### src/rtl/dsp_ctrl_pkg.sv
// Shared definitions for the clock period meter and related control blocks.
//   state_t : measurement FSM state, 1-bit encoding
//   dbg_t   : debug snapshot of the meter's internal state
//   DEFAULT_WIDTH : default counter/result width
//   LOCK_CNT_W    : width of the consecutive-match counter (LOCK_COUNT <= 15)
package dsp_ctrl_pkg;

   localparam int DEFAULT_WIDTH = 32;
   localparam int LOCK_CNT_W    = 4;

   typedef enum logic {
      ST_IDLE    = 1'b0,
      ST_MEASURE = 1'b1
   } state_t;

   typedef struct packed {
      state_t                 state;
      logic                   level;      // synchronized sig_in level
      logic                   have_prev;  // a reference measurement exists
      logic [LOCK_CNT_W-1:0]  match_cnt;
   } dbg_t;

endpackage

### src/rtl/sync_edge_detect.sv
// Synchronizes an asynchronous input into the clk_in domain and flags every
// transition (rising or falling) as a one-cycle pulse.
//   clk_in   : clock, rising edge
//   rst      : synchronous active-high reset, clears the chain to 0
//   async_in : asynchronous input
//   edge_out : high for one cycle after each transition of the synced level
//              ("edge" itself is a reserved word)
//   level    : synchronized level (last synchronizer stage)
module sync_edge_detect #(
   parameter int SYNC_STAGES = 2
) (
   input  logic clk_in,
   input  logic rst,
   input  logic async_in,
   output logic edge_out,
   output logic level
);

   logic [SYNC_STAGES-1:0] r_sync;
   logic                   r_dly;

   always_ff @(posedge clk_in) begin
      if (rst) begin
         r_sync <= '0;
         r_dly  <= 1'b0;
      end else begin
         r_sync <= {r_sync[SYNC_STAGES-2:0], async_in};
         r_dly  <= r_sync[SYNC_STAGES-1];
      end
   end

   // Edge = last sync stage differs from its one-cycle-delayed copy.
   assign edge_out = r_sync[SYNC_STAGES-1] ^ r_dly;
   assign level    = r_sync[SYNC_STAGES-1];

endmodule

### src/rtl/clock_period_meter.sv
// Measures the half-period of a toggling signal in clk_in cycles and reports
// it in divisor units (edges D+1 cycles apart report D), so the result can be
// fed straight back into a clock divider's divisor input.
//   clk_in      : system clock, rising edge
//   rst         : synchronous active-high reset
//   sig_in      : signal to measure, asynchronous to clk_in
//   divisor_out : last measured half-period, held between measurements
//   meas_valid  : one-cycle strobe when divisor_out updates; there is no
//                 back-pressure, a consumer must take the value on the strobe
//   locked      : LOCK_COUNT consecutive measurements within TOLERANCE
//   timeout     : no edge for MAX_COUNT cycles; sticky until next edge/reset
//   dbg         : FSM state and lock bookkeeping for observation
module clock_period_meter
   import dsp_ctrl_pkg::*;
#(
   parameter int               WIDTH       = DEFAULT_WIDTH,
   parameter int               SYNC_STAGES = 2,
   parameter logic [WIDTH-1:0] MAX_COUNT   = WIDTH'(32'hFFFF_FFFE),
   parameter int               LOCK_COUNT  = 4,
   parameter int               TOLERANCE   = 1
) (
   input  logic             clk_in,
   input  logic             rst,
   input  logic             sig_in,
   output logic [WIDTH-1:0] divisor_out,
   output logic             meas_valid,
   output logic             locked,
   output logic             timeout,
   output dbg_t             dbg
);

   localparam logic [LOCK_CNT_W-1:0] LP_LOCK    = LOCK_CNT_W'(LOCK_COUNT);
   localparam logic [LOCK_CNT_W-1:0] LP_LOCK_M1 = LOCK_CNT_W'(LOCK_COUNT - 1);
   localparam logic [WIDTH:0]        LP_TOL     = (WIDTH+1)'(TOLERANCE);

   logic w_edge;
   logic w_level;

   sync_edge_detect #(
      .SYNC_STAGES (SYNC_STAGES)
   ) u_sync (
      .clk_in   (clk_in),
      .rst      (rst),
      .async_in (sig_in),
      .edge_out (w_edge),
      .level    (w_level)
   );

   state_t                r_state,     w_state_next;
   logic [WIDTH-1:0]      r_cnt,       w_cnt_next;
   logic [WIDTH-1:0]      r_div,       w_div_next;
   logic [WIDTH-1:0]      r_prev,      w_prev_next;
   logic                  r_meas,      w_meas_next;
   logic                  r_locked,    w_locked_next;
   logic                  r_timeout,   w_timeout_next;
   logic                  r_have_prev, w_have_prev_next;
   logic [LOCK_CNT_W-1:0] r_match,     w_match_next;

   // Difference taken one bit wider than the operands so that a smaller
   // current count cannot wrap into a huge positive value.
   logic [WIDTH:0] w_diff_raw;
   logic [WIDTH:0] w_diff_abs;
   logic           w_match;

   assign w_diff_raw = {1'b0, r_cnt} - {1'b0, r_prev};
   assign w_diff_abs = w_diff_raw[WIDTH] ? ((~w_diff_raw) + (WIDTH+1)'(1))
                                         : w_diff_raw;
   assign w_match    = (w_diff_abs <= LP_TOL);

   always_ff @(posedge clk_in) begin
      if (rst) begin
         r_state     <= ST_IDLE;
         r_cnt       <= '0;
         r_div       <= '0;
         r_prev      <= '0;
         r_meas      <= 1'b0;
         r_locked    <= 1'b0;
         r_timeout   <= 1'b0;
         r_have_prev <= 1'b0;
         r_match     <= '0;
      end else begin
         r_state     <= w_state_next;
         r_cnt       <= w_cnt_next;
         r_div       <= w_div_next;
         r_prev      <= w_prev_next;
         r_meas      <= w_meas_next;
         r_locked    <= w_locked_next;
         r_timeout   <= w_timeout_next;
         r_have_prev <= w_have_prev_next;
         r_match     <= w_match_next;
      end
   end

   always_comb begin
      w_state_next     = r_state;
      w_div_next       = r_div;
      w_prev_next      = r_prev;
      w_meas_next      = 1'b0;
      w_locked_next    = r_locked;
      w_timeout_next   = r_timeout;
      w_have_prev_next = r_have_prev;
      w_match_next     = r_match;

      // Interval counter: restarts on every edge, saturates otherwise.
      if (w_edge) begin
         w_cnt_next = '0;
      end else if (r_cnt >= MAX_COUNT) begin
         w_cnt_next = MAX_COUNT;
      end else begin
         w_cnt_next = r_cnt + WIDTH'(1);
      end

      case (r_state)
         ST_IDLE: begin
            // First edge only starts timing: the interval before it is partial.
            if (w_edge) begin
               w_state_next     = ST_MEASURE;
               w_timeout_next   = 1'b0;
               w_have_prev_next = 1'b0;
            end
         end

         ST_MEASURE: begin
            // An edge in the same cycle the counter saturates takes priority.
            if (w_edge) begin
               w_div_next       = r_cnt;
               w_meas_next      = 1'b1;
               w_prev_next      = r_cnt;
               w_have_prev_next = 1'b1;
               if (r_have_prev) begin
                  if (w_match) begin
                     if (r_match < LP_LOCK) begin
                        w_match_next = r_match + LOCK_CNT_W'(1);
                     end
                     // LOCK_COUNT-1 earlier matches plus this one.
                     if (r_match >= LP_LOCK_M1) begin
                        w_locked_next = 1'b1;
                     end
                  end else begin
                     w_match_next  = '0;
                     w_locked_next = 1'b0;
                  end
               end
            end else if (r_cnt == MAX_COUNT) begin
               w_timeout_next   = 1'b1;
               w_locked_next    = 1'b0;
               w_match_next     = '0;
               w_have_prev_next = 1'b0;
               w_state_next     = ST_IDLE;
            end
         end

         default: begin
            w_state_next = ST_IDLE;
         end
      endcase
   end

   assign divisor_out   = r_div;
   assign meas_valid    = r_meas;
   assign locked        = r_locked;
   assign timeout       = r_timeout;

   assign dbg.state     = r_state;
   assign dbg.level     = w_level;
   assign dbg.have_prev = r_have_prev;
   assign dbg.match_cnt = r_match;

endmodule

### config.mk
export PLATFORM = asap7
export DESIGN_NAME = clock_period_meter
export DESIGN_NICKNAME = d
export VERILOG_FILES = /design/src/rtl/dsp_ctrl_pkg.sv /design/src/rtl/sync_edge_detect.sv /design/src/rtl/clock_period_meter.sv
export SDC_FILE = /design/constraint.sdc
export NUM_CORES = 1
export LEC_CHECK = 0
export BUFFER_PORTS_ARGS = -buffer_cell BUFx2_ASAP7_75t_R
export CORE_MARGIN = 1.5
export CORE_UTILIZATION = 30
export CORNER = BC
export DETAILED_ROUTE_END_ITERATION = 7
export PLACE_DENSITY = 0.47
export SLEW_MARGIN = 20
export SYNTH_ARGS = -nofsm -noshare
export SYNTH_HDL_FRONTEND = slang
export SYNTH_SLANG_ARGS = --single-unit
export TNS_END_PERCENT = 5
### constraint.sdc
# times in ps, capacitances in fF
create_clock -name clk_in -period 590 [get_ports clk_in]
set_input_delay 59 -clock clk_in [delete_from_list [all_inputs] [get_ports clk_in]]
set_output_delay 59 -clock clk_in [all_outputs]
set_load 0.5 [all_outputs]
### asap7_excerpts/config.mk
# Excerpt of asap7/config.mk
# A value set with ?= is a default, which the design's own settings replace.
export DONT_USE_CELLS          = *x1p*_ASAP7* *xp*_ASAP7*
export DONT_USE_CELLS          += SDF* ICG*
export IO_PLACER_H             ?= M4
export IO_PLACER_V             ?= M5
export MIN_ROUTING_LAYER       ?= M2
export MIN_CLK_ROUTING_LAYER   ?= M4
export MAX_ROUTING_LAYER       ?= M7
### asap7_excerpts/tech.lef
# Excerpt of asap7/lef/asap7_tech_1x_201209.lef
LAYER M2
  TYPE ROUTING ;
  DIRECTION HORIZONTAL ;
  WIDTH 0.018 ;
  PITCH 0.045 0.036 ;
END M2
LAYER M3
  TYPE ROUTING ;
  DIRECTION VERTICAL ;
  PITCH 0.036 ;
  WIDTH 0.018 ;
END M3
LAYER M4
  TYPE ROUTING ;
  DIRECTION HORIZONTAL ;
  PITCH 0.048 ;
  WIDTH 0.024 ;
END M4
LAYER M5
  TYPE ROUTING ;
  DIRECTION VERTICAL ;
  PITCH 0.048 ;
  WIDTH 0.024 ;
END M5
LAYER M6
  TYPE ROUTING ;
  DIRECTION HORIZONTAL ;
  PITCH 0.064 ;
  WIDTH 0.032 ;
END M6
LAYER M7
  TYPE ROUTING ;
  DIRECTION VERTICAL ;
  PITCH 0.064 ;
  WIDTH 0.032 ;
  TYPE ROUTING ;
  DIRECTION VERTICAL ;
END M7
# Excerpt of asap7/lef/asap7sc7p5t_28_R_1x_220121a.lef
SITE asap7sc7p5t
  CLASS CORE ;
  SIZE 0.054 BY 0.270 ;
END asap7sc7p5t
### asap7_excerpts/setRC.tcl
# Excerpt of asap7/setRC.tcl
# Resistance in kohm and capacitance in fF, per um of wire. Final timing uses extracted values instead.
set_layer_rc -layer M2 -resistance 4.62311E-02 -capacitance 1.84542E-01
set_layer_rc -layer M3 -resistance 3.63251E-02 -capacitance 1.53955E-01
set_layer_rc -layer M4 -resistance 2.03083E-02 -capacitance 1.89434E-01
set_layer_rc -layer M5 -resistance 1.93005E-02 -capacitance 1.71593E-01
set_layer_rc -layer M6 -resistance 1.18619E-02 -capacitance 1.76146E-01
set_layer_rc -layer M7 -resistance 1.25311E-02 -capacitance 1.47030E-01
set_wire_rc -signal -resistance 3.23151E-02 -capacitance 1.73323E-01
set_wire_rc -clock -resistance 5.13971E-02 -capacitance 1.44549E-01
### asap7_excerpts/cells.lib
/* Excerpt of the cell library that the flow read, with its values unchanged. Cells: for some kinds
   of gate, the type with the most instances after synthesis (run 1). It also covers part of the
   worst setup path after layout (run 1). Delay tables are given for some arcs of that path, cut to
   the rows and columns near its slews and loads. Of an arc's conditions, only those that set its
   delay on the path are kept. Units and nominal conditions, the same in each file, are given once.
   Other cells, attributes and tables are omitted. */
/* asap7/lib/NLDM/asap7sc7p5t_AO_RVT_FF_nldm_211120.lib.gz */
library (asap7sc7p5t_AO_RVT_FF_nldm_211120) {
  delay_model : table_lookup;
  capacitive_load_unit (1,ff);
  leakage_power_unit : "1pW";
  time_unit : "1ps";
  voltage_unit : "1V";
  input_threshold_pct_fall : 50;
  input_threshold_pct_rise : 50;
  nom_temperature : 0;
  nom_voltage : 0.77;
  output_threshold_pct_fall : 50;
  output_threshold_pct_rise : 50;
  slew_lower_threshold_pct_fall : 10;
  slew_lower_threshold_pct_rise : 10;
  slew_upper_threshold_pct_fall : 90;
  slew_upper_threshold_pct_rise : 90;
  operating_conditions (PVT_0P77V_0C) {
    process : 1;
    temperature : 0;
    voltage : 0.77;
  }
  lu_table_template (delay_template_7x7_x1) {
    variable_1 : input_net_transition;
    variable_2 : total_output_net_capacitance;
  }
  cell (AOI22x1_ASAP7_75t_R) {
    area : 0.1458;
    pin (Y) {
      direction : output;
      function : "(!A1 * !B1) + (!A1 * !B2) + (!A2 * !B1) + (!A2 * !B2)";
      timing () {
        related_pin : "B1";
        timing_sense : negative_unate;
        timing_type : combinational;
        when : "(!A1 * A2 * B2)";
        cell_rise (delay_template_7x7_x1) {
          index_1 ("10, 20, 40");
          index_2 ("0.72, 1.44");
          values ( \
            "10.5773, 12.4419", \
            "12.6833, 14.7445", \
            "15.7451, 18.2002" \
          );
        }
      }
    }
    pin (A1) {
      direction : input;
      capacitance : 1.19891;
    }
    pin (A2) {
      direction : input;
      capacitance : 1.33496;
    }
    pin (B1) {
      direction : input;
      capacitance : 1.10319;
    }
    pin (B2) {
      direction : input;
      capacitance : 1.24856;
    }
  }
}
/* asap7/lib/NLDM/asap7sc7p5t_INVBUF_RVT_FF_nldm_220122.lib.gz */
library (asap7sc7p5t_INVBUF_RVT_FF_nldm_211120) {
  cell (INVx1_ASAP7_75t_R) {
    area : 0.04374;
    leakage_power () {
      value : 32.6162;
    }
    pin (Y) {
      direction : output;
      function : "!A";
    }
    pin (A) {
      direction : input;
      capacitance : 0.683716;
    }
  }
}
/* asap7/lib/NLDM/asap7sc7p5t_OA_RVT_FF_nldm_211120.lib.gz */
library (asap7sc7p5t_OA_RVT_FF_nldm_211120) {
  lu_table_template (delay_template_7x7_x1) {
    variable_1 : input_net_transition;
    variable_2 : total_output_net_capacitance;
  }
  cell (OA211x2_ASAP7_75t_R) {
    area : 0.11664;
    pin (Y) {
      direction : output;
      function : "(A1 * B * C) + (A2 * B * C)";
      timing () {
        related_pin : "A2";
        timing_sense : positive_unate;
        timing_type : combinational;
        cell_rise (delay_template_7x7_x1) {
          index_1 ("10, 20");
          index_2 ("1.44, 2.88");
          values ( \
            "20.1129, 22.9737", \
            "22.9453, 25.7867" \
          );
        }
      }
    }
    pin (A1) {
      direction : input;
      capacitance : 0.541166;
    }
    pin (A2) {
      direction : input;
      capacitance : 0.570419;
    }
    pin (B) {
      direction : input;
      capacitance : 0.437017;
    }
    pin (C) {
      direction : input;
      capacitance : 0.447261;
    }
  }
}
/* asap7/lib/NLDM/asap7sc7p5t_SIMPLE_RVT_FF_nldm_211120.lib.gz */
library (asap7sc7p5t_SIMPLE_RVT_FF_nldm_250407) {
  lu_table_template (delay_template_7x7) {
    variable_1 : input_net_transition;
    variable_2 : total_output_net_capacitance;
  }
  cell (AND2x2_ASAP7_75t_R) {
    area : 0.08748;
    cell_leakage_power : 91.3895;
    leakage_power () {
      value : 91.3895;
    }
    pin (Y) {
      direction : output;
      function : "(A * B)";
    }
    pin (A) {
      direction : input;
      capacitance : 0.565527;
    }
    pin (B) {
      direction : input;
      capacitance : 0.577011;
    }
  }
  cell (MAJx2_ASAP7_75t_R) {
    area : 0.13122;
    pin (Y) {
      direction : output;
      function : "(A * B) + (A * C) + (B * C)";
      timing () {
        related_pin : "C";
        timing_sense : positive_unate;
        timing_type : combinational;
        when : "(!A * B)";
        cell_fall (delay_template_7x7) {
          index_1 ("20, 40, 80");
          index_2 ("2.88, 5.76, 11.52");
          values ( \
            "25.8125, 30.0167, 37.3536", \
            "29.8201, 34.1, 41.498", \
            "35.6421, 40.0452, 47.5941" \
          );
        }
      }
    }
    pin (A) {
      direction : input;
      capacitance : 0.660089;
    }
    pin (B) {
      direction : input;
      capacitance : 1.2507;
    }
    pin (C) {
      direction : input;
      capacitance : 1.07706;
    }
  }
  cell (NAND2x1_ASAP7_75t_R) {
    area : 0.08748;
    pin (Y) {
      direction : output;
      function : "(!A) + (!B)";
      timing () {
        related_pin : "A";
        timing_sense : negative_unate;
        timing_type : combinational;
        cell_fall (delay_template_7x7) {
          index_1 ("40, 80");
          index_2 ("1.44, 2.88, 5.76");
          values ( \
            "11.3913, 15.4823, 22.4075", \
            "13.2663, 18.6856, 27.2252" \
          );
        }
      }
    }
    pin (A) {
      direction : input;
      capacitance : 1.07898;
    }
    pin (B) {
      direction : input;
      capacitance : 1.08055;
    }
  }
  cell (OR3x2_ASAP7_75t_R) {
    area : 0.10206;
    pin (Y) {
      direction : output;
      function : "(A) + (B) + (C)";
      timing () {
        related_pin : "B";
        timing_sense : positive_unate;
        timing_type : combinational;
        cell_fall (delay_template_7x7) {
          index_1 ("10, 20");
          index_2 ("1.44, 2.88, 5.76");
          values ( \
            "24.965, 27.8852, 32.607", \
            "27.2098, 30.1221, 34.8466" \
          );
        }
      }
    }
    pin (A) {
      direction : input;
      capacitance : 0.654571;
    }
    pin (B) {
      direction : input;
      capacitance : 0.613134;
    }
    pin (C) {
      direction : input;
      capacitance : 0.643408;
    }
  }
}
/* asap7/lib/NLDM/asap7sc7p5t_SEQ_RVT_FF_nldm_220123.lib */
library (asap7sc7p5t_SEQ_RVT_FF_nldm_220123) {
  cell (DFFHQNx1_ASAP7_75t_R) {
    area : 0.2916;
    leakage_power () {
      value : 150.698;
    }
    pin (QN) {
      direction : output;
      function : "IQN";
    }
    pin (CLK) {
      direction : input;
      capacitance : 0.52201;
    }
    pin (D) {
      direction : input;
      capacitance : 0.62135;
    }
    ff (IQN,IQNN) {
      clocked_on : "CLK";
      next_state : "!D";
    }
  }
}
* The excerpt's cells in the synthesized netlist (run 1)
Instances and area:
- INVx1 | count 80, area 3.499 µm²
- DFFHQNx1 | count 76, area 22.162 µm²
- AND2x2 | count 74, area 6.474 µm²
- OA211x2 | count 69, area 8.048 µm²
- NAND2x1 | count 46, area 4.024 µm²
- MAJx2 | count 11, area 1.443 µm²
- OR3x2 | count 5, area 0.510 µm²
- AOI22x1 | count 2, area 0.292 µm²
- other types (40) | count 544, area 63.817 µm²
- total | count 907, area 110.269 µm²

* Cell delays on the worst setup path of the routed design (run 1)
Extracted parasitics: loads include the wires, and delays are computed at the effective capacitance, not at the whole load.
Launch: path kind flip-flop to flip-flop, launch clock arrival 50.3 ps
Arcs:
- DFFHQNx1 | timing arc CLK->QN, edges rise->rise, wire delay to the input 0.0 ps, input slew 18.6 ps, load capacitance 11.22 fF, cell delay 69.9 ps, arrival at the output 120.3 ps
- NAND2x1 | timing arc A->Y, edges rise->fall, wire delay to the input 1.4 ps, input slew 75.7 ps, load capacitance 1.71 fF, cell delay 14.0 ps, arrival at the output 135.7 ps
- FAx1 | timing arc CI->CON, edges fall->rise, wire delay to the input 0.1 ps, input slew 19.0 ps, load capacitance 2.61 fF, cell delay 27.7 ps, arrival at the output 163.5 ps
- INVx1 | timing arc A->Y, edges rise->fall, wire delay to the input 0.2 ps, input slew 46.0 ps, load capacitance 2.36 fF, cell delay 17.2 ps, arrival at the output 180.9 ps
- MAJx2 | timing arc C->Y, edges fall->fall, wire delay to the input 0.2 ps, input slew 22.4 ps, load capacitance 3.18 fF, cell delay 26.6 ps, arrival at the output 207.7 ps
- OA211x2 | timing arc A2->Y, edges fall->fall, wire delay to the input 0.3 ps, input slew 14.3 ps, load capacitance 3.53 fF, cell delay 28.4 ps, arrival at the output 236.4 ps
- OR3x2 | timing arc B->Y, edges fall->fall, wire delay to the input 0.6 ps, input slew 17.2 ps, load capacitance 4.06 fF, cell delay 31.2 ps, arrival at the output 268.2 ps
- AOI221x1 | timing arc B2->Y, edges fall->rise, wire delay to the input 0.7 ps, input slew 17.8 ps, load capacitance 5.62 fF, cell delay 31.4 ps, arrival at the output 300.3 ps
- XNOR2x2 | timing arc A->Y, edges rise->fall, wire delay to the input 0.3 ps, input slew 56.8 ps, load capacitance 2.22 fF, cell delay 34.6 ps, arrival at the output 335.2 ps
- OR4x2 | timing arc D->Y, edges fall->fall, wire delay to the input 0.2 ps, input slew 11.7 ps, load capacitance 4.10 fF, cell delay 38.1 ps, arrival at the output 373.5 ps
- OR4x1 | timing arc D->Y, edges fall->fall, wire delay to the input 0.2 ps, input slew 19.8 ps, load capacitance 8.46 fF, cell delay 49.2 ps, arrival at the output 422.9 ps
- OR4x1 | timing arc D->Y, edges fall->fall, wire delay to the input 1.0 ps, input slew 50.5 ps, load capacitance 2.01 fF, cell delay 35.8 ps, arrival at the output 459.8 ps
- AOI22x1 | timing arc B1->Y, edges fall->rise, wire delay to the input 0.2 ps, input slew 17.4 ps, load capacitance 0.53 fF, cell delay 11.6 ps, arrival at the output 471.5 ps
- OA211x2 | timing arc C->Y, edges rise->rise, wire delay to the input 0.0 ps, input slew 12.8 ps, load capacitance 1.52 fF, cell delay 21.4 ps, arrival at the output 493.0 ps
- AND4x2 | timing arc D->Y, edges rise->rise, wire delay to the input 0.2 ps, input slew 10.4 ps, load capacitance 3.33 fF, cell delay 30.9 ps, arrival at the output 524.1 ps
- OA211x2 | timing arc A2->Y, edges rise->rise, wire delay to the input 0.5 ps, input slew 18.3 ps, load capacitance 0.72 fF, cell delay 21.0 ps, arrival at the output 545.6 ps
End of the path: arrival time 545.7 ps, required time 631.1 ps, setup slack 85.4 ps

==> summary.txt, run 1 <==
Setup path
  – CP Max Fanout: 12
  – WP data required: 631 ps
  – Crit Path Class: flip-flop to flip-flop
  – R2R cell count: 15
  – Crit start category: flip-flop
  – Setup crit end kind: flip-flop
  – R2R Path Start: r_cnt[0]
  – RR Endpoint: r_match[2]
  – Crit path DAT: 546 ps
  – Flop2flop setup slack: 85 ps

Detailed routing
  – Vias post-DR: 8,306
  – Final antenna-violating net count: 0
  – Pre-antenna DRT Iters: 4
  – Final WL: 2.75 mm
  – Vias per cell: 7.77
  – 1st-iter DRT viols: 156
  – Drt wl/cell: 2.58 µm
  – Residual DRC: 0

Final layout
  – Area grow syn2layout: 5.50%
  – Share of cells above drive strength 1: 0.446
  – ANT cells: 0
  – Final #Nets: 930
  – Final Non-Filler Cells: 1,069

Placement
  – Buffers on Ports: 44
  – Placed cell count: 1,055
  – Global placement routability congestion: 0.546
  – Detailed placement HPWL: 2.10 mm

Timing
  – Worst Skew: 4.26 ps
  – Fmax: 1.98 GHz
  – Slew @ Worst Pin: 214 ps
  – Final Setup Violations: 0
  – Crit path time final: 505 ps
  – Ratio of final minimum period to clock period: 0.855
  – Final max-slew violation count: 0
  – Final hold violation count: 0
  – Setup_tns: 0 ps
  – RSZ-0062 raised after global routing: false
  – Max-slew headroom: 0.333
  – Final hold slack: 19.7 ps

Floorplanning
  – Die X: 22.2 µm
  – Die area: 492 µm²
  – Starting Density: 0.305
  – Core area: 361 µm²
  – Die Span Y: 22.2 µm
  – Cell row count: 70
  – I/O pin total: 45

Logic synthesis
  – FF+latch count, synth: 76
  – Area share of the leading cell type in the synthesized netlist: 0.201
  – Syn Std Cell Area: 110 µm²
  – Post-synthesis sequential area ratio: 0.201
  – Distinct cells, synth: 48
  – Post-Syn Instances: 907
  – Synth Area per Inst: 0.122 µm²
  – Post-Syn Nets: 911
  – Largest cells by area after synthesis: DFFHQNx1, XNOR2x2, OA211x2
  – YS warnings: 1
  – Post-synth top area cell: DFFHQNx1

Clocking
  – Post-CTS Setup Inserts: 0
  – # hold bufs at CTS: 0
  – Root buffer cell: BUFx4
  – Clock sinks: 76
  – Deepest clock path buffer count: 2
  – Post-CTS sizing: 0
  – H-tree levels: 3
  – CTS tree: done
  – Clk pin slew, worst setup/hold paths: 19 ps
  – Total CTS buffers: 9
  – Clock insertion delay at the later pin of the skew report: 51 ps

Min path
  – Hold Path Stages: 2
  – Hold endpoint: u_sync.r_sync[0]
  – Worst hold start: sig_in
  – Min-Delay Path Class: input port to flip-flop

Status
  – Outcome: finished clean

Global route
  – Remaining global-route overflow: 0
  – First-pass GRT wire length: 4.25 mm
  – Pin count of the biggest net entering global routing: 44
  – Vias in the first global route: 7,765
  – Tot GR Track Use: 0.0689

Power
  – Peak VDD IR: 0.00202 V
  – Leak: 86.6 nW
  – Pwr Density: 6100 nW/µm²

Run
  – Max Cap Viol: 0
## through the flow
| step | util | setup slack (ps) | total power [W] | cell area (µm²) |
|---|---|---|---|---|
| 2_1_floorplan | - | 125 | 0.000538 | 110 |
| 3_3_place_gp | 0.317 | 87.9 | 0.000573 | 115 |
| 3_5_place_dp | 0.317 | 85.7 | 0.000572 | 115 |
| 4_1_cts | 0.322 | 87.1 | 0.000716 | 116 |
| 5_1_grt | 0.322 | 70.5 | 0.000737 | 116 |
| 6_report | 0.322 | 85.4 | 0.000710 | 116 |
## where the power goes
group	leakage (nW)	internal (W)	switching (W)
logic	72.6	0.000181	0.000178
registers	12.5	0.000199	0.00000595
clock network	1.50	0.0000766	0.0000698
## state kept, by name, summed over array words and instances (netlist names)
| signal | flops |
|---|---|
| locked | 1 |
| u_sync.r_sync | 2 |
| timeout | 1 |
| u_sync.r_dly | 1 |
| r_state | 1 |
| meas_valid | 1 |
| r_prev | 32 |
| r_match | 4 |
| r_have_prev | 1 |
| r_cnt | 32 |
## cell families after synthesis
| family | share of synthesized area |
|---|---|
| buf+inv | 0.0616 |
| compound gates | 0.315 |
| fa+ha+maj | 0.0149 |
| flops | 0.201 |
| xor+xnor | 0.132 |
| simple gates | 0.275 |
## worst max-delay path by stage
stage | from | endpoint | cells after the start
finish | r_cnt[0] | r_match[2] | 15
CTS | r_cnt[0] | r_match[2] | 15
detailed placement | r_cnt[0] | r_match[1] | 15
global placement | r_cnt[0] | r_match[1] | 15
floorplan | r_cnt[0] | r_match[1] | 17
global route | r_cnt[0] | r_match[2] | 15
## area by class of cell
cell class	count	area (µm²)
tap	140	4.08
clock buffer	14	1.81
inverter	84	3.76
sequential	76	22.2
multi-input combinational	711	81.3
timing repair buffer	44	3.21
fill	1768	245
## synth_stat cells (all sizes together)
library cell and number:
OA31 3, AO32 6, AO21 68, AO31 5
AOI22 2, OAI21 14, INV 84, OR4 30
OA21 54, AND3 34, AND4 13, OA22 2
AO221 17, AOI221 4, NOR3 11, DFFHQN 76
OR5 5, AO22 11, XOR2 16, AOI211 8
AND2 74, OA211 69, OR2 22, FA 1
NAND2 46, AOI21 16, BUF 36, XNOR2 74
NOR2 22, OR3 50, AND5 7, MAJ 11
OA33 1, NAND3 5, AO211 10
## placed cells by master (no fill, tap or decap), drive strengths merged, types with 11 or more instances in the layout
cell type  count
AND2          74
AND3          34
AND4          13
AO21          68
AO22          11
AO221         17
AOI21         16
BUF           58
DFFHQN        76
INV           84
MAJ           11
NAND2         46
NOR2          22
NOR3          11
OA21          54
OA211         69
OAI21         14
OR2           22
OR3           50
OR4           30
XNOR2         74
XOR2          16
## critical path, stage by stage, from the launching register on
cell and delay [ps]:
DFFHQNx1 70, NAND2x1 14, FAx1 28, INVx1 17, MAJx2 27, OA211x2 28, OR3x2 31, AOI221x1 31
XNOR2x2 35, OR4x2 38, OR4x1 49, OR4x1 36, AOI22x1 12, OA211x2 21, AND4x2 31, OA211x2 21
## routing by layer
layer  vias up  GRT usage  wire length, µm
M4          43     0.0125              106
M3         215      0.137             1330
M6           0          0                0
M7           -          0                0
M1        3320          -                -
M2        4728      0.167             1260
M5           0     0.0175               59
No activity file was read; power rests on OpenSTA's default activity.
==> run 2, diff against run 1 <==
- ABC_AREA: default -> 1
==> run 2 against run 1 <==
  * Clock power increased by 3%
  * Register-to-register slack improved by 41 ps
  * First-iteration DRC count decreased by 19%
  * Sequential share of layout area decreased by 2.9 points
  * Non-clock buffer count increased by 4
  * Highest routed layer unchanged
  * Largest cell class unchanged
  * Die area increased by 15%
  * Maximum frequency increased by 8.9%
==> summary.txt, run 2 <==
Status
  – Outcome: finished clean

Global route
  – Global Route M4 Usage: 0.0148 (+0.00230)
  – Pin count of the biggest net entering global routing: 37 (-16%)
  – M2 usage: 0.161 (-0.00594)
  – Vias in the first global route: 8,291 (+6.8%)
  – M3 Use GR: 0.124 (-0.0132)
  – GRT Max-Usage Layer: M2
  – First-pass GRT wire length: 4.53 mm (+6.6%)
  – Tot GR Track Use: 0.0645 (-0.00436)
  – Remaining global-route overflow: 0 (unchanged)

Power
  – Comb power frac: 0.625 (+0.120)
  – Switching pwr: 0.000457 W (+80%)
  – Clock share of power: 0.159 (-0.047)
  – Pwr Density: 6910 nW/µm² (+13%)
  – Peak VDD IR: 0.00137 V (-32%)
  – Leak: 98.6 nW (+14%)
  – Int Power: 0.000488 W (+7.0%)
  – Register share of total power: 0.216 (-0.073)
  – Net Sw Frac: 0.483 (+0.127)

Setup path
  – CP max stage delay: 59 ps (-11 ps)
  – Crit Path Class: flip-flop to flip-flop
  – Crit path DAT: 504 ps (-41 ps)
  – Setup crit end kind: flip-flop
  – R2R Path Start: r_cnt[0]
  – Critical path origin: r_cnt[0]
  – Critical-path top delay cell: DFFHQNx1
  – Crit start category: flip-flop
  – Worst path cell trace: NAND2x1 -> FAx1 -> INVx1 -> AOI21x1 -> OAI21x1 -> AOI21x1 -> OAI21x1 -> BUFx3 -> INVx1 -> BUFx3 -> NAND2x1 -> AOI21x1 -> INVx1 -> NAND2x1 -> NOR2x1 -> INVx2 -> NOR2x1 -> NAND2x1 -> OAI21x1 -> NAND2x2 -> OAI21x1
  – WP data required: 631 ps (about the same)
  – CP Max Fanout: 20 (+8)

Clocking
  – CTS tree: done
  – # hold bufs at CTS: 0 (unchanged)
  – Clock sinks: 76 (unchanged)
  – Root buffer cell: BUFx4
  – Post-CTS Setup Inserts: 0 (unchanged)
  – Deepest clock path buffer count: 2 (unchanged)
  – H-tree levels: 3 (unchanged)
  – Total CTS buffers: 9 (unchanged)
  – Clock insertion delay at the later pin of the skew report: 54 ps (+3 ps)
  – Post-CTS sizing: 0 (unchanged)
  – Clk pin slew, worst setup/hold paths: 20 ps (about the same)

Timing
  – Final max-slew violation count: 0 (unchanged)
  – Fmax: 2.16 GHz (+8.9%)
  – Slew @ Worst Pin: 207 ps (-7.00 ps)
  – Max-slew headroom: 0.354 (+0.0219)
  – Crit path time final: 463 ps (-41.4 ps)
  – Ratio of final minimum period to clock period: 0.785 (-0.0702)
  – Final hold violation count: 0 (unchanged)
  – Final Setup Violations: 0 (unchanged)
  – RSZ-0062 raised after global routing: false
  – Setup_tns: 0 ps (unchanged)
  – Worst Skew: 5.57 ps (+1.31 ps)

Logic synthesis
  – Top_reg_cell synth: DFFHQNx1
  – Most common cell in the netlist: INVx1
  – FFs w/ async S/R, synth: 0 (unchanged)
  – FF+latch count, synth: 76 (unchanged)
  – Syn Std Cell Area: 129 µm² (+17%)
  – Post-synthesis sequential area ratio: 0.172 (-0.0294)
  – Synth Area per Inst: 0.112 µm² (-8.0%)
  – YS warnings: 1 (unchanged)
  – Post-synth top area cell: DFFHQNx1
  – Distinct cells, synth: 37 (-23%)
  – Post-Syn Instances: 1,155 (+27%)
  – Largest cells by area after synthesis: DFFHQNx1, NOR2x1, NAND2x1
  – Area share of the leading cell type in the synthesized netlist: 0.172 (-0.0294)
  – Top cells by count, synth: INVx1, NOR2x1, NAND2x1
  – Post-Syn Nets: 1,159 (+27%)

Final layout
  – # fillers: 2,173 (+23%)
  – Multi-input gate area: 96.0 µm² (+18%)
  – FF+latch area: 22.2 µm² (unchanged)
  – Share of cells above drive strength 1: 0.296 (-0.150)
  – Commonest cells after routing, fill and taps aside: INVx1, NOR2x1, NAND2x1, OA21x2
  – Commonest non-fill, non-tap cell in the layout: INVx1
  – Top flop regs: r_cnt x32, r_prev x32, r_match x4
  – Cell area after layout: 137 µm² (+18%)
  – Area grow syn2layout: 5.96%
  – ANT cells: 0 (unchanged)
  – Final #Nets: 1,190 (+28%)

Detailed routing
  – Drt wl/cell: 2.18 µm (-15%)
  – Final WL: 2.93 mm (+6.5%)
  – Final antenna-violating net count: 0 (unchanged)
  – Vias per cell: 6.65 (-14%)
  – Pre-antenna DRT Iters: 2 (-2)
  – Residual DRC: 0 (unchanged)
  – Vias post-DR: 8,932 (+7.5%)
  – 1st-iter DRT viols: 127 (-19%)

Min path
  – Worst hold start: sig_in
  – Min-Delay Path Class: input port to flip-flop

Run
  – Max Cap Viol: 0 (unchanged)

Placement
  – Area after DPL: 135 µm² (+18%)
  – Global placement routability congestion: 0.558 (+2.1%)
  – Detailed placement HPWL: 2.50 mm (+19%)
  – Buffers on Ports: 44 (unchanged)

Floorplanning
  – Cell row count: 76 (+8.6%)
  – Starting Density: 0.304 (-0.000927)
  – Die area: 564 µm² (+15%)
  – Die X: 23.7 µm (+7.1%)
  – Die Span Y: 23.7 µm (+7.1%)
  – I/O pin total: 45 (unchanged)
  – Core area: 424 µm² (+17%)
## run 2: cell types whose count changed after synthesis, moves of 67 or more
cell	previous run	this run
OAI21x1	14	87
NOR2x1	22	161
INVx1	80	165
AOI21x1	16	87
NAND2x1	46	160
XOR2x2	16	85
OA211x2	69	2
## run 2: final timing paths
path,slack (ps),depth (start not counted),to
setup / recovery,127,21,r_match[2]
hold reg to reg,33,1,u_sync.r_sync[1]
setup reg to reg,127,21,r_match[2]
hold / removal,17,2,u_sync.r_sync[0]
## run 2: final cells by class
| type | instances | area share |
|---|---|---|
| Multi-Input combinational cell | 865 | 0.701 |
| Sequential cell | 76 | 0.162 |
| Inverter | 186 | 0.0625 |
| Tap cell | 152 | 0.0324 |
| Timing Repair Buffer | 48 | 0.0260 |
| Clock buffer | 11 | 0.0108 |
| Clock inverter | 5 | 0.00501 |
## run 2: power by group through the flow
stage	clock, W	sequential (W)	combinational [W]
2_1_floorplan	0	0.000210	0.000545
3_3_place_gp	0	0.000212	0.000596
3_5_place_dp	0	0.000212	0.000595
4_1_cts	0.000155	0.000204	0.000596
5_1_grt	0.000161	0.000204	0.000621
6_report	0.000151	0.000204	0.000590
## run 2: metal layers
metal	wire, µm	part of all wire
M4	117	0.040
M5	55	0.019
M2	1370	0.47
M6	0	0
M3	1390	0.47
M7	0	0
## run 2: stage by stage
step	utilization	worst slack, ps	hold slack (ps)	cells	total power, W
floorplan	-	175	32.7	1155	0.000755
global placement	0.317	130	32.9	1327	0.000808
detailed placement	0.317	126	33.1	1327	0.000807
CTS	0.322	127	11.7	1343	0.000955
global route	0.322	104	10.7	1343	0.000987
finish	0.322	127	16.8	1343	0.000945
## run 2: kinds of logic (layout without fill, tap and decap cells)
logic type | after synthesis | in the layout | share of synthesized area
adder cells (fa/ha/maj) | 2 | 2 | 0.00260
AO/OA/AOI/OAI | 292 | 292 | 0.250
flip-flops | 76 | 76 | 0.172
XOR/XNOR | 112 | 112 | 0.140
buffers and inverters | 214 | 250 | 0.0852
AND/OR/NAND/NOR | 459 | 459 | 0.351
## run 2: worst max-delay path: cells and delay by family, from the launching register on
kind	cells	cell delay (ps)
buf+inv	6	127
compound gates	7	110
simple gates	7	104
flops	1	59
fa+ha+maj	1	38
==> run 3, diff against run 2 <==
- PLACE_DENSITY: 0.47 -> 0.49
- clock period: 590 -> 385 ps (I/O delays scaled with it)
==> run 3 against run 2 <==
  * Critical path depth up 1
  * Clock power up 64%
  * Combinational power up 92%
  * Die area unchanged
  * Largest cell class unchanged
  * Sequential power up 52%
  * Final area up 11%
  * The flow now finishes with violations (setup timing)
  * First-iteration DRC count down 19%
==> summary.txt, run 3 (synthesis results as in run 2) <==
Power
  – Leak: 117 nW (+18%)
  – Power Total: 0.00169 W (+79%)
  – Pwr Density: 11,100 nW/µm² (+61%)
  – Peak VDD IR: 0.00306 V (+120%)

Timing
  – Final hold slack: 8.80 ps (-7.98 ps)
  – Max-slew headroom: 0.715 (+0.361)
  – Setup_tns: -4.94 ps (-4.94 ps)
  – Slew @ Worst Pin: 91.2 ps (-115 ps)
  – Final hold violation count: 0 (unchanged)
  – Crit path time final: 388 ps (-74.9 ps)
  – Fmax: 2.58 GHz (+19%)
  – Final max-slew violation count: 0 (unchanged)
  – Ratio of final minimum period to clock period: 1.01 (+0.224)
  – Final Setup Violations: 2 (+2)
  – Final worst slack: -3.33 ps (-130 ps)
  – Worst Skew: 5.37 ps (-0.196 ps)
  – RSZ-0062 raised after global routing: true

Floorplanning
  – Starting Density: 0.304 (unchanged)
  – I/O pin total: 45 (unchanged)
  – Core area: 424 µm² (unchanged)
  – Die area: 564 µm² (unchanged)
  – Cell row count: 76 (unchanged)
  – Die X: 23.7 µm (unchanged)
  – Die Span Y: 23.7 µm (unchanged)

Global route
  – M3 Use GR: 0.130 (+0.00651)
  – Vias in the first global route: 8,936 (+7.8%)
  – Pin count of the biggest net entering global routing: 34 (-8.1%)
  – Global Route M4 Usage: 0.0120 (-0.00280)
  – Tot GR Track Use: 0.0658 (+0.00126)
  – M2 usage: 0.162 (+0.00114)
  – First-pass GRT wire length: 4.68 mm (+3.2%)
  – Remaining global-route overflow: 0 (unchanged)
  – GRT Max-Usage Layer: M2

Final layout
  – Multi-input gate area: 96.1 µm² (+0.12%)
  – FF+latch area: 22.2 µm² (+0.20%)
  – # fillers: 2,168 (-0.23%)
  – Top flop regs: r_cnt x32, r_prev x32, r_match x4
  – Commonest non-fill, non-tap cell in the layout: BUFx3
  – Share of cells above drive strength 1: 0.388 (+0.0924)
  – Commonest cells after routing, fill and taps aside: BUFx3, INVx1, NOR2x1, NAND2x1, OA21x2
  – ANT cells: 0 (unchanged)
  – Area grow syn2layout: 17.9%
  – Final #Nets: 1,361 (+14%)

Placement
  – Buffers on Ports: 44 (unchanged)
  – Global placement routability congestion: 0.529 (-5.3%)
  – Detailed placement HPWL: 2.62 mm (+4.5%)

Setup path
  – Crit path max-delay family: simple AND/OR/NAND/NOR gates
  – Crit path DAT: 429 ps (-75 ps)
  – Crit Path Class: flip-flop to flip-flop
  – Cell mode on critical path: NAND2x2
  – Worst path cell trace: INVx2 -> NAND2x2 -> FAx1 -> INVx1 -> BUFx3 -> NAND3x2 -> NAND2x2 -> XOR2x2 -> NAND2x2 -> INVx1 -> NAND2x1 -> NOR2x1 -> NAND2x1 -> OAI21x1 -> NAND3x1 -> BUFx3 -> XNOR2x2 -> NOR2x1 -> NAND3x1 -> NOR3x1 -> OAI21x1 -> AOI21x1
  – CP max stage delay: 42 ps (-17 ps)
  – CP Max Fanout: 5 (-75%)
  – Setup crit end kind: flip-flop
  – Crit start category: flip-flop
  – Critical-path top delay cell: DFFHQNx1
  – Bufs and invs on worst path: 5 (-1)
  – WP data required: 426 ps (-205 ps)

Run
  – Max Cap Viol: 0 (unchanged)

Detailed routing
  – Vias per cell: 6.29 (-5.4%)
  – 1st-iter DRT viols: 103 (-19%)
  – Final WL: 2.98 mm (+1.6%)
  – Final antenna-violating net count: 0 (unchanged)
  – Vias post-DR: 9,521 (+6.6%)
  – Pre-antenna DRT Iters: 2 (unchanged)
  – Drt wl/cell: 1.97 µm (-9.8%)
  – Residual DRC: 0 (unchanged)

Clocking
  – H-tree levels: 3 (unchanged)
  – Clock insertion delay at the later pin of the skew report: 54 ps (about the same)
  – CTS tree: done
  – Clk pin slew, worst setup/hold paths: 19 ps (about the same)
  – Root buffer cell: BUFx4
  – Clock sinks: 76 (unchanged)
  – Total CTS buffers: 9 (unchanged)
  – Deepest clock path buffer count: 2 (unchanged)

Min path
  – Min-Delay Path Class: input port to flip-flop

Status
  – Failing checks: setup timing
  – Outcome: finished, violations left
run 3: cell count changes in the layout (fill, tap and decap cells not counted), moves of 2 or more:
cell	change
BUFx3	+162
DFFHQNx2	+3
DFFHQNx1	-3
BUFx2	+2
BUFx6f	+7
run 3: layout make-up:
type                    count  share of cell area
flip-flops and latches     76               0.146
repair buffers            219               0.124
clock buffers              11              0.0118
well taps                 152              0.0291
multi-input cells         865               0.631
inverters                 186              0.0563
clock inverters             4             0.00211
run 3: path summary, 6_finish.rpt:
path | cells past startpoint | slack (ps) | to | startpoint
setup / recovery | 22 | -3 | r_match[1] | r_prev[0]
hold / removal | 3 | 9 | u_sync.r_sync[0] | sig_in
setup reg to reg | 22 | -3 | r_match[1] | r_prev[0]
hold reg to reg | 1 | 31 | u_sync.r_sync[1] | u_sync.r_sync[0]
run 3: power by group:
part / leakage (nW) / switching (W) / internal, W / total, W
registers: 12.6 / 0.00000659 / 0.000304 / 0.000311
logic: 102 / 0.000613 / 0.000518 / 0.00113
clock network: 1.83 / 0.000118 / 0.000130 / 0.000248
total: 117 / 0.000737 / 0.000953 / 0.00169
run 3: metrics by stage:
step                 util  instance area, µm²  setup WS, ps  instances
floorplan               -                 129         -28.1       1155
global placement    0.353                 150         -3.25       1495
detailed placement  0.353                 150         -7.77       1495
CTS                 0.359                 152         -4.83       1512
global route        0.359                 152         -22.2       1513
finish              0.359                 152         -3.33       1513
run 3: what timing repair did:
action | 4_1_cts | 5_1_grt
endpoints found under the setup margin | 5 | 5
gates resized for setup | 2 | 3
setup buffers | 1 | 0
endpoints found under the hold margin | 1 | 1
hold buffers | 1 | 1
pin swaps | 5 | 3
run 3: layer usage:
metal	share of wire	wire length, µm	up-vias
M5	0.017	52	0
M1	-	-	4040
M7	0	0	-
M2	0.47	1390	5228
M4	0.034	101	41
M3	0.48	1440	212
M6	0	0	0
run 3: worst min-delay path, stage by stage:
cell    delay, ps
BUFx2          10
BUFx2          12
AND2x2         12
